[src/rtl/kbd_fifo4.sv]
// kbd_fifo4: 4-entry, 16-bit first-word fall-through FIFO with sticky overflow flag and synchronous flush.
module kbd_fifo4 (
    input  logic        clk,
    input  logic        reset,
    input  logic        clear,
    input  logic [15:0] in_data,
    input  logic        in_valid,
    output logic        in_ready,
    output logic [15:0] out_data,
    output logic        out_valid,
    input  logic        out_ready,
    output logic [2:0]  count,
    output logic        overflow
);
    logic [15:0] mem [4];
    logic [1:0]  wr_ptr, rd_ptr;
    logic        push, pop;
    // Handshakes derive only from count, so neither ready nor valid sees the other side.
    always_comb begin
        in_ready  = count != 3'd4;
        out_valid = count != 3'd0;
        push      = in_valid & in_ready;
        pop       = out_valid & out_ready;
        out_data  = out_valid ? mem[rd_ptr] : 16'h0000;
    end
    always_ff @(posedge clk) begin
        if (reset) begin
            for (int i = 0; i < 4; i++) mem[i] <= 16'h0000;
            wr_ptr   <= 2'd0;
            rd_ptr   <= 2'd0;
            count    <= 3'd0;
            overflow <= 1'b0;
        end else if (clear) begin
            wr_ptr   <= 2'd0;
            rd_ptr   <= 2'd0;
            count    <= 3'd0;
            overflow <= 1'b0;
        end else begin
            if (push) mem[wr_ptr] <= in_data;
            wr_ptr   <= wr_ptr + {1'b0, push};
            rd_ptr   <= rd_ptr + {1'b0, pop};
            count    <= count + {2'b00, push} - {2'b00, pop};
            overflow <= overflow | (in_valid & ~in_ready);
        end
    end
endmodule

[config.mk]
export PLATFORM = ihp-sg13g2
export DESIGN_NAME = kbd_fifo4
export DESIGN_NICKNAME = d
export VERILOG_FILES = /design/src/rtl/kbd_fifo4.sv
export SDC_FILE = /design/constraint.sdc
export NUM_CORES = 1
export LEC_CHECK = 0
export BUFFER_PORTS_ARGS = -buffer_cell sg13g2_buf_2
export CORE_MARGIN = 20
export CORE_UTILIZATION = 50
export DETAILED_ROUTE_END_ITERATION = 10
export GPL_ROUTABILITY_DRIVEN = 1
export PLACE_DENSITY_LB_ADDON = 0.25
export SLEW_MARGIN = 10
export SYNTH_ARGS = -nofsm -noshare
export SYNTH_HDL_FRONTEND = slang
export SYNTH_SLANG_ARGS = --single-unit
[constraint.sdc]
create_clock -name clk -period 1.02 [get_ports clk]
set_input_delay 0.051 -clock clk [delete_from_list [all_inputs] [get_ports clk]]
set_output_delay 0.051 -clock clk [all_outputs]
set_load 0.02 [all_outputs]
==> results of run 1 <==
==> critical path, delay by kind of cell, from the launching register on <==
family        cells  cell delay [ns]
buf+inv           3             0.27
simple gates      2             0.32
flops             1             0.20
==> power breakdown <==
part | internal [mW] | switching, mW
sequential | 3.89 | 0.0192
clock | 1.20 | 0.781
combinational | 0.272 | 0.214
==> registers in the layout, summed over array words and instances, names as in the netlist <==
signal,count
rd_ptr,2
overflow,1
wr_ptr,2
mem,64
count,3
==> worst max path at each step <==
| stage | start | to | slack [ns] | depth (start not counted) |
|---|---|---|---|---|
| finish | count[1]$_SDFF_PP0_ | out_data[15] | -0.16 | 5 |
| global route | count[1]$_SDFF_PP0_ | out_data[13] | -0.23 | 5 |
| CTS | count[0]$_SDFF_PP0_ | out_data[13] | -0.17 | 5 |
| detailed placement | count[0]$_SDFF_PP0_ | mem[0][5]$_SDFFCE_PN0P_ | -0.09 | 5 |
| global placement | count[0]$_SDFF_PP0_ | mem[0][4]$_SDFFCE_PN0P_ | -0.09 | 5 |
| floorplan | count[0]$_SDFF_PP0_ | mem[1][10]$_SDFFCE_PN0P_ | 0.005 | 7 |
==> metrics by stage <==
stage                     instances  total power [mW]  worst slack, ns  hold slack (ns)  utilization
final                           561              6.38           -0.158           0.0870        0.673
after global routing            561              6.55           -0.227           0.0743        0.673
after CTS                       557              6.39           -0.166           0.0662        0.658
after detailed placement        506              4.32          -0.0946            0.273        0.586
after global placement          506              4.32          -0.0875            0.270        0.586
after floorplan                 450              4.21          0.00550            0.167            -
==> layout make-up <==
type / instances / area share
clock buffers: 17 / 0.0414
clock inverters: 8 / 0.00460
inverters: 5 / 0.00287
multi-input cells: 264 / 0.351
flip-flops and latches: 72 / 0.373
tie cells: 72 / 0.0552
repair buffers: 123 / 0.172
==> layout by cell type (no fill, tap or decap), types with 2 or more instances in the layout <==
master / instances
sg13g2_and2_2: 4
sg13g2_buf_2: 48
sg13g2_dfrbpq_1: 69
sg13g2_nand2_1: 19
sg13g2_xnor2_1: 2
sg13g2_inv_1: 13
sg13g2_nor2_2: 3
sg13g2_a21o_1: 2
sg13g2_nand4_1: 3
sg13g2_buf_8: 43
sg13g2_dlygate4sd3_1: 19
sg13g2_nand2b_1: 35
sg13g2_mux4_1: 16
sg13g2_buf_4: 6
sg13g2_nor2b_1: 48
sg13g2_dfrbpq_2: 3
sg13g2_buf_1: 24
sg13g2_tiehi: 72
sg13g2_o21ai_1: 37
sg13g2_and2_1: 13
sg13g2_nor2_1: 5
sg13g2_xor2_1: 2
sg13g2_mux2_1: 48
sg13g2_nand3_1: 20
==> what timing repair did <==
| action | CTS | global route |
|---|---|---|
| hold endpoints to repair | 56 | 0 |
| pin swaps | 5 | 6 |
| setup buffers | 7 | 4 |
| endpoints found under the setup margin | 79 | 80 |
| gates resized for setup | 29 | 28 |
| gates cloned | 0 | 0 |
| hold buffers | 19 | 0 |
==> per-layer routing <==
metal	up-vias	wire (um)
Metal5	-	0
Metal3	42	5840
Metal4	0	267
Metal1	1649	-
Metal2	1364	7160
==> kinds of logic after synthesis <==
family / count (synthesis) / synth area share
xor+xnor: 4 / 0.00798
simple gates: 154 / 0.189
other cells: 1 / 0.000998
compound gates: 42 / 0.0549
buf+inv: 42 / 0.0586
flops: 72 / 0.485
mux: 64 / 0.204
==> results_tabular.tex, run 1 <==
\begin{tabular}{lr}
\hline
Metric & Value \\
\hline
\multicolumn{2}{l}{\textbf{GRT}} \\
GRT busiest layer & Metal2 \\
First-pass GRT wire length & approximately 21000 um \\
Largest net degree at the start of global routing & 17 \\
Antenna violations before repair & 0 \\
Vias in the first global route & $\sim$3.2k \\
Metal4 demand-to-capacity share in global routing & 0 \\
Global routing usage summed across all routing layers & 0.0712 \\
Gr ovfl total & 0 \\
Routing usage on Metal3 & 0.112 \\
Metal2 track utilization from global routing & 0.181 \\
\multicolumn{2}{l}{\textbf{Critical path}} \\
Critical-path cell with the highest stage delay & sg13g2\_or3\_2 \\
Worst Path Required & 0.97 ns \\
Critical path start-end classification & flop to output port \\
Worst Path Arrival & about 1.1 ns \\
R2R Setup Slk & -0.04 ns \\
Endpoint class of the critical path & output port \\
CP startpoint kind & flop \\
Critical path fanouts, max & 8 \\
Reg2Reg Depth & 6 \\
Reg-to-reg critical path startpoint & count[1]\$\_SDFF\_PP0\_ \\
Cell-by-cell listing of the critical path & buf\_8 > or3\_2 > buf\_8 > and2\_1 > buf\_8 \\
Destination of the worst register-to-register timing path & mem[0][10]\$\_SDFFCE\_PN0P\_ \\
Most common cell type on the critical path & sg13g2\_buf\_8 \\
Peak per-stage delay on the critical path & 0.23 ns \\
\multicolumn{2}{l}{\textbf{Clock network}} \\
Clock slew at the register clock pins of the worst setup and hold paths & approximately 0.03 ns \\
Clock tree from TritonCTS & built \\
Clock latency on the worst-skew pair & 0.33 ns \\
CTS Root Buffer Type & sg13g2\_buf\_4 \\
H-Tree Level Count & 4 \\
Clk sinks & 72 \\
Maximum number of buffers from clock root to sink & 2 \\
Number of buffers inserted during clock tree synthesis & 17 \\
\multicolumn{2}{l}{\textbf{Placement}} \\
Port Buffers & 42 \\
DPL Wire Length & about 9600 um \\
Routability-driven placement congestion ratio & around 0.49 \\
Placed standard-cell area & 8250 um2 \\
\multicolumn{2}{l}{\textbf{Timing}} \\
Relative slew slack & 0.924 \\
Tightest Pin Transition & 0.192 ns \\
Setup violations, final & 65 \\
Hold Vio Cnt, Final & 0 \\
TNS Setup & -3.65 ns \\
Worst Setup Slack, final & -0.158 ns \\
Max-fanout violation count & 1 \\
RSZ-0062 raised after global routing & yes \\
Fmax achieved & around 850 MHz \\
Worst Skew & 0.00426 ns \\
Slew Viols, Final & 0 \\
Post-route minimum period & between 1 and 1.5 ns \\
Fraction of the cycle the final worst path needs & 1.16 \\
\multicolumn{2}{l}{\textbf{Power and ir drop}} \\
Leakage & 355 nW \\
Pwr per Cell Area & 674 nW/um2 \\
VDD IR max & 15.4 mV \\
\multicolumn{2}{l}{\textbf{Synthesis}} \\
Dominant cell by count in the synthesized netlist & sg13g2\_dfrbpq\_1 \\
Post-Synthesis Cell Area & 7270 um2 \\
Yosys top cell by area & sg13g2\_dfrbpq\_1 \\
Sequential cell area fraction in the yosys report & 0.485 \\
Top cells by count, synth & sg13g2\_dfrbpq\_1 (72), sg13g2\_mux2\_1 (48), sg13g2\_nor2b\_1 (48), sg13g2\_o21ai\_1 (37), sg13g2\_nand2b\_1 (35) \\
Synthesis warning total & 1 \\
Synthesized flop and latch total & 72 \\
Syn avg cell area & 19.2 um2 \\
Fraction of post-synthesis cell area in the top cell type by area & 0.485 \\
Synth top area cells & sg13g2\_dfrbpq\_1 (48\%), sg13g2\_mux2\_1 (12\%), sg13g2\_mux4\_1 (8.4\%) \\
Leading register cell type out of synthesis & sg13g2\_dfrbpq\_1 \\
Gate count of the mapped netlist & 379 \\
Cell variety after synth & 27 \\
\multicolumn{2}{l}{\textbf{Min path}} \\
Type of the worst min-delay path & input pin to flop \\
Cell count of the worst hold path & 5 \\
Hold Path End & count[2]\$\_SDFF\_PP0\_ \\
Start point of the worst min-delay path & reset \\
\multicolumn{2}{l}{\textbf{Finish}} \\
Register area & roughly 3500 um2 \\
ANT cells & 0 \\
Area occupied by multi-input gates & 3320 um2 \\
Net count of the finished layout & 576 \\
Synthesis-to-finish area growth & 30.2\% \\
Total non-filler cell area in the finished layout & between 9000 and 10000 um2 \\
Layout cell share with drive strength beyond 1 & 0.196 \\
Fill count & 669 \\
\multicolumn{2}{l}{\textbf{Routing}} \\
Drt via density & 5.45 \\
DR pass1 iterations & 4 \\
Total number of vias & 3055 \\
Drt initial violations & between 100 and 150 \\
Total wire length after detailed routing & about 13000 um \\
Number of nets still failing antenna checks after routing & 0 \\
Average routed wire per standard cell & 23.7 um \\
Residual DRC & 0 \\
\multicolumn{2}{l}{\textbf{Floorplan}} \\
Die width & roughly 160 um \\
Top-level port count & 43 \\
Inserted tap cell count & 0 \\
Core outline area & between 10000 and 15000 um2 \\
Starting Density & 0.517 \\
Die footprint & 25800 um2 \\
Site row count & 31 \\
Height of the die & 161 um \\
\multicolumn{2}{l}{\textbf{Flow run}} \\
Max-cap viol count & 0 \\
\multicolumn{2}{l}{\textbf{Run status}} \\
Run status & finished, violations left \\
Failing checks & max-fanout violations, negative setup slack \\
\hline
\end{tabular}
No activity file was read; power rests on OpenSTA's default activity.
==> run 2: changes to the inputs <==
Settings changed: CORE_ASPECT_RATIO set to 0.6, CTS_CLUSTER_SIZE set to 5.
==> run 2 against run 1 <==
  * Maximum frequency increased by 3.3%
  * Setup slack improved by 0.037 ns
  * Via count increased by 3.5%
  * Die area increased by 1.2%
  * Design area increased by 7.7%
  * Clock power increased by 69%
  * Count of clock-buffer cells in the layout unchanged
  * First-iteration DRC count increased by 70%
  * Sequential cell count unchanged
  * The run still ends with max-fanout violations, negative setup slack unresolved
  * Largest cell class unchanged
  * Critical path type unchanged
  * Sequential share of layout area decreased by 2.6 points
==> results_tabular.tex, run 2 (synthesized netlist as in run 1, its figures left out) <==
\begin{tabular}{lr}
\hline
Metric & Value \\
\hline
\multicolumn{2}{l}{\textbf{Placement}} \\
Port Buffers & 42 \\
Post-Place Worst Slack & -0.0203 ns \\
DPL Wire Length & 10100 um \\
Routability-driven placement congestion ratio & between 0.4 and 0.5 \\
\multicolumn{2}{l}{\textbf{Clock network}} \\
Maximum number of buffers from clock root to sink & 2 \\
Clock tree from TritonCTS & built \\
Clock slew at the register clock pins of the worst setup and hold paths & 0.03 ns \\
CTS Root Buffer Type & sg13g2\_buf\_8 \\
H-Tree Level Count & 4 \\
Clk sinks & 72 \\
Clock latency on the worst-skew pair & around 0.30 ns \\
Number of buffers inserted during clock tree synthesis & 17 \\
\multicolumn{2}{l}{\textbf{Floorplan}} \\
Site row count & 24 \\
Height of the die & about 130 um \\
Die footprint & 26100 um2 \\
Starting Density & 0.516 \\
Inserted tap cell count & 0 \\
Top-level port count & 43 \\
Core outline area & 14100 um2 \\
Die width & 196 um \\
\multicolumn{2}{l}{\textbf{Routing}} \\
Total number of vias & roughly 3.2k \\
Residual DRC & 0 \\
Average routed wire per standard cell & 25.1 um \\
Drt initial violations & 246 \\
DR pass1 iterations & 4 \\
Total wire length after detailed routing & 14300 um \\
Number of nets still failing antenna checks after routing & 0 \\
Drt via density & between 5 and 6 \\
\multicolumn{2}{l}{\textbf{Finish}} \\
Fill count & around 600 \\
Commonest cells after routing, fill and taps aside & sg13g2\_tiehi (72), sg13g2\_dfrbpq\_1 (68), sg13g2\_nor2b\_1 (48), sg13g2\_mux2\_1 (48), sg13g2\_o21ai\_1 (37) \\
Net count of the finished layout & about 590 \\
Most common cell after layout, fill and taps aside & sg13g2\_tiehi \\
Register area & 3530 um2 \\
Flip-flop count of the largest register, all copies and words added & 64 \\
Largest registers & mem: 64 flops, count: 3 flops \\
Synthesis-to-finish area growth & 40.2\% \\
ANT cells & 0 \\
Layout cell share with drive strength beyond 1 & 0.199 \\
Final core occ & 0.723 \\
Area occupied by multi-input gates & between 3000 and 4000 um2 \\
Register name with the most flops & mem \\
\multicolumn{2}{l}{\textbf{Critical path}} \\
Endpoint class of the critical path & output port \\
Worst Path Required & 0.97 ns \\
CP startpoint kind & flop \\
Worst Path Arrival & around 1.1 ns \\
Critical path fanouts, max & 7 \\
Critical path start-end classification & flop to output port \\
\multicolumn{2}{l}{\textbf{Timing}} \\
Fmax achieved & between 800 and 900 MHz \\
Max-fanout violation count & 1 \\
Tightest Pin Transition & 0.194 ns \\
Worst Skew & 0.00365 ns \\
TNS Setup & -6.65 ns \\
Worst Setup Slack, final & -0.121 ns \\
Fraction of the cycle the final worst path needs & 1.12 \\
Slew Viols, Final & 0 \\
Relative slew slack & 0.923 \\
RSZ-0062 raised after global routing & yes \\
Post-route minimum period & 1.14 ns \\
Setup violations, final & a little over 80 \\
Hold Vio Cnt, Final & 0 \\
\multicolumn{2}{l}{\textbf{Min path}} \\
Type of the worst min-delay path & input pin to flop \\
\multicolumn{2}{l}{\textbf{GRT}} \\
GRT busiest layer & Metal2 \\
Global routing usage summed across all routing layers & 0.0740 \\
Metal4 demand-to-capacity share in global routing & 0 \\
Metal2 track utilization from global routing & 0.180 \\
Antenna violations before repair & 0 \\
First-pass GRT wire length & 21800 um \\
Vias in the first global route & 3283 \\
Largest net degree at the start of global routing & 17 \\
Gr ovfl total & 0 \\
Routing usage on Metal3 & 0.123 \\
\multicolumn{2}{l}{\textbf{Power and ir drop}} \\
Pwr per Cell Area & 765 nW/um2 \\
Leakage & 341 nW \\
Part of the power in the clock network & 0.432 \\
PnR Total Power & 7.80 mW \\
Design internal power & 6.56 mW \\
Power spent charging and discharging nets & around 1.2 mW \\
Sequential share of power & 0.502 \\
VDD IR max & 8.07 mV \\
Switching power as a share of total power & 0.159 \\
Combinational share of power & 0.066 \\
\multicolumn{2}{l}{\textbf{Flow run}} \\
Max-cap viol count & 0 \\
\multicolumn{2}{l}{\textbf{Run status}} \\
Run status & finished, violations left \\
Failing checks & max-fanout violations, negative setup slack \\
\hline
\end{tabular}
run 2: cell types whose count changed in the layout (fill, tap and decap cells not counted), moves of 9 or more:
cell,delta
sg13g2_buf_16,+21
sg13g2_buf_1,+10
sg13g2_buf_8,-9
sg13g2_buf_2,-12
run 2: cell type report:
cell class                 instances  share of cell area
clock buffer                      17              0.0735
timing repair buffer             134               0.195
clock inverter                     8             0.00427
sequential                        72               0.347
tie                               72              0.0513
inverter                           5             0.00267
multi-input combinational        264               0.326
run 2: worst paths after layout:
path / startpoint / end / slack, ns / depth (start not counted)
min reg2reg: overflow$_SDFF_PP0_ / overflow$_SDFF_PP0_ / 0.29 / 2
min: clear / overflow$_SDFF_PP0_ / 0.05 / 3
max: rd_ptr[0]$_SDFF_PP0_ / out_data[7] / -0.12 / 4
max reg2reg: count[1]$_SDFF_PP0_ / mem[1][14]$_SDFFCE_PN0P_ / -0.12 / 7
run 2: routing by layer:
metal   vias to the layer above  share of wire  wire length (um)
Metal1                     1673              -                 -
Metal2                     1410           0.51              7340
Metal3                       77           0.45              6520
Metal4                        2          0.032               465
Metal5                        -        0.00014                 2
run 2: power by group through the flow:
stage                     Clock [mW]  Sequential [mW]  Combinational [mW]
after global placement             0             3.94               0.375
after floorplan                    0             3.94               0.268
after global routing            3.52             3.92               0.553
final                           3.37             3.91               0.518
after detailed placement           0             3.95               0.380
after CTS                       3.41             3.91               0.470
run 2: through the flow:
stage	hold slack (ns)	std cells	area [um2]
floorplan	0.167	450	7790
global placement	0.270	505	8290
detailed placement	0.270	505	8290
CTS	0.0116	559	9750
global route	0.0480	572	10200
finish	0.0510	572	10200
run 2: worst max-delay path, stage by stage (launching register included):
cell and delay [ns]:
sg13g2_dfrbpq_2 0.25, sg13g2_buf_16 0.12, sg13g2_mux4_1 0.24, sg13g2_and2_1 0.10, sg13g2_buf_8 0.08
run 2: repair_timing:
action	in CTS	in global routing
gates resized for setup	44	39
hold endpoints to repair	49	1
setup buffers	11	15
endpoints found under the setup margin	26	85
hold buffers	18	1
pin swaps	5	30
==> run 3: changes to the inputs <==
Settings changed: CORE_UTILIZATION 50 to 43, CTS_CLUSTER_SIZE 5 to unset.
==> run 3 against run 2 <==
  * Routed wire length shrank 0.15%
  * The run still ends with max-fanout violations, negative setup slack unresolved
  * Maximum frequency is 0.72% higher
  * Sequential share of layout area is 0.80 points higher
  * Non-clock buffer count decreased by 9
  * Utilization decreased by 9.3 points
  * Final cell count is 0.35% lower
  * Clock power up 4%
==> results_tabular.tex, run 3 (synthesized netlist as in run 1, its figures left out) <==
\begin{tabular}{lr}
\hline
Metric & Value \\
\hline
\multicolumn{2}{l}{\textbf{Run status}} \\
Run status & finished, violations left \\
Failing checks & max-fanout violations, negative setup slack \\
\multicolumn{2}{l}{\textbf{Power and ir drop}} \\
Pwr per Cell Area & 794 nW/um2 \\
PnR Total Power & 7.91 mW \\
VDD IR max & 14.1 mV \\
Leakage & 450 nW \\
\multicolumn{2}{l}{\textbf{Critical path}} \\
Endpoint class of the critical path & output port \\
Critical path start-end classification & flop to output port \\
Critical-path cell with the highest stage delay & sg13g2\_dfrbpq\_2 \\
Most common cell type on the critical path & sg13g2\_buf\_8 \\
Logic depth of the worst setup path including buffers & 4 \\
Peak per-stage delay on the critical path & 0.25 ns \\
Family with the most delay on the worst path & flip-flops \\
Destination of the worst register-to-register timing path & mem[2][13]\$\_SDFFCE\_PN0P\_ \\
Reg2Reg Depth & 6 \\
Cell-by-cell listing of the critical path & buf\_8 > mux4\_1 > and2\_2 > buf\_8 \\
Worst Path Required & between 0.9 and 1 ns \\
Worst Path Arrival & around 1.1 ns \\
R2R Setup Slk & -0.04 ns \\
CP startpoint kind & flop \\
Reg-to-reg critical path startpoint & count[1]\$\_SDFF\_PP0\_ \\
Number of buffer and inverter stages on the critical path & 2 \\
Critical path fanouts, max & 4 \\
\multicolumn{2}{l}{\textbf{Timing}} \\
Hold Vio Cnt, Final & 0 \\
Post-route minimum period & 1.13 ns \\
Fmax achieved & just under 900 MHz \\
Tightest Pin Transition & 0.198 ns \\
Slew Viols, Final & 0 \\
Worst Setup Slack, final & -0.113 ns \\
Fraction of the cycle the final worst path needs & 1.11 \\
Max-fanout violation count & 1 \\
Setup violations, final & 64 \\
TNS Setup & -2.32 ns \\
Relative slew slack & 0.921 \\
Worst hold slack & 0.0421 ns \\
RSZ-0062 raised after global routing & yes \\
Worst Skew & 0.00832 ns \\
\multicolumn{2}{l}{\textbf{Finish}} \\
Synthesis-to-finish area growth & 37.0\% \\
Largest registers & mem: 64 flops, count: 3 flops \\
Commonest cells after routing, fill and taps aside & sg13g2\_tiehi (72), sg13g2\_dfrbpq\_1 (68), sg13g2\_nor2b\_1 (48), sg13g2\_mux2\_1 (48), sg13g2\_buf\_1 (40) \\
ANT cells & 0 \\
Net count of the finished layout & 578 \\
Most common cell after layout, fill and taps aside & sg13g2\_tiehi \\
Layout cell share with drive strength beyond 1 & 0.188 \\
Register name with the most flops & mem \\
Final non-filler cell total & 570 \\
Final core occ & 0.629 \\
Flip-flop count of the largest register, all copies and words added & 64 \\
Total non-filler cell area in the finished layout & approximately 10000 um2 \\
\multicolumn{2}{l}{\textbf{Floorplan}} \\
Height of the die & 141 um \\
Top-level port count & 43 \\
Site row count & 25 \\
Die footprint & a little under 30000 um2 \\
Starting Density & 0.459 \\
Core outline area & 15800 um2 \\
Inserted tap cell count & 0 \\
Die width & between 200 and 250 um \\
\multicolumn{2}{l}{\textbf{Min path}} \\
Start point of the worst min-delay path & in\_valid \\
Cell count of the worst hold path & 3 \\
Type of the worst min-delay path & input pin to flop \\
Hold Path End & count[2]\$\_SDFF\_PP0\_ \\
\multicolumn{2}{l}{\textbf{Placement}} \\
Placed insts & about 510 \\
Post-Place Worst Slack & -0.0280 ns \\
DPL Wire Length & about 10000 um \\
Port Buffers & 42 \\
Routability-driven placement congestion ratio & 0.491 \\
Placed standard-cell area & 8310 um2 \\
\multicolumn{2}{l}{\textbf{Clock network}} \\
Number of buffers inserted during clock tree synthesis & 17 \\
CTS Root Buffer Type & sg13g2\_buf\_8 \\
Clock slew at the register clock pins of the worst setup and hold paths & 0.03 ns \\
Maximum number of buffers from clock root to sink & 2 \\
Clock tree from TritonCTS & built \\
Clk sinks & 72 \\
Clock latency on the worst-skew pair & 0.30 ns \\
H-Tree Level Count & 4 \\
\multicolumn{2}{l}{\textbf{Routing}} \\
Total number of vias & 3065 \\
DR WL Metal4 & 146 um \\
Length of routed Metal3 wiring & 7070 um \\
Average routed wire per standard cell & 25.1 um \\
Drt via density & 5.38 \\
Total routed wire length on the Metal2 layer & between 7000 and 8000 um \\
DR pass1 iterations & 4 \\
Number of nets still failing antenna checks after routing & 0 \\
Residual DRC & 0 \\
Total wire length after detailed routing & 14300 um \\
Highest metal layer used by the detailed router & Metal4 \\
Drt initial violations & 115 \\
\multicolumn{2}{l}{\textbf{Flow run}} \\
Max-cap viol count & 0 \\
\multicolumn{2}{l}{\textbf{GRT}} \\
Antenna violations before repair & 0 \\
Global routing usage summed across all routing layers & 0.0687 \\
Largest net degree at the start of global routing & 17 \\
Vias in the first global route & 3329 \\
First-pass GRT wire length & 22200 um \\
Gr ovfl total & 0 \\
\hline
\end{tabular}
## run 3: cell types whose count changed in the layout (fill, tap and decap cells not counted), sizes merged
cell         delta
buf             -1
dlygate4sd3     -1
## run 3: area by class of cell
type / instances / area (um2)
tie cells: 72 / 523
repair buffers: 125 / 1710
multi-input cells: 264 / 3330
flip-flops and latches: 72 / 3530
fillers: 772 / 5870
clock inverters: 8 / 43.5
inverters: 5 / 27.2
clock buffers: 24 / 800
## run 3: worst reg2reg max path, stage delays in order (launching register included)
cell and delay (ns):
sg13g2_dfrbpq_2 0.19, sg13g2_buf_2 0.08, sg13g2_nor2_2 0.03, sg13g2_a21oi_2 0.11, sg13g2_nand4_1 0.20, sg13g2_buf_4 0.18
sg13g2_mux2_1 0.16
## run 3: what timing repair did
item	in CTS	in global routing
hold buffers	18	0
pin swaps	17	22
setup buffers	3	9
hold endpoints to repair	50	0
resized for setup	36	23
setup endpoints to repair	43	81
## run 3: layer usage
metal | up-vias | global-route usage
Metal1 | 1663 | -
Metal2 | 1366 | 0.154
Metal3 | 36 | 0.124
Metal4 | 0 | 0
Metal5 | - | 0
## run 3: worst max path at each step
stage | from | endpoint | slack [ns]
4_1_cts | rd_ptr[0]$_SDFF_PP0_ | out_data[5] | -0.14
3_5_place_dp | count[0]$_SDFF_PP0_ | mem[3][7]$_DFFE_PP_ | -0.03
5_1_grt | rd_ptr[0]$_SDFF_PP0_ | out_data[13] | -0.18
3_3_place_gp | count[0]$_SDFF_PP0_ | mem[3][3]$_DFFE_PP_ | 0.002
2_1_floorplan | count[0]$_SDFF_PP0_ | mem[1][10]$_SDFFCE_PN0P_ | 0.005
6_report | rd_ptr[0]$_SDFF_PP0_ | out_data[5] | -0.11
## run 3: where the power goes
group          switching, mW  internal [mW]
registers             0.0206           3.89
clock network           1.05           2.45
logic                  0.218          0.285
total                   1.28           6.62
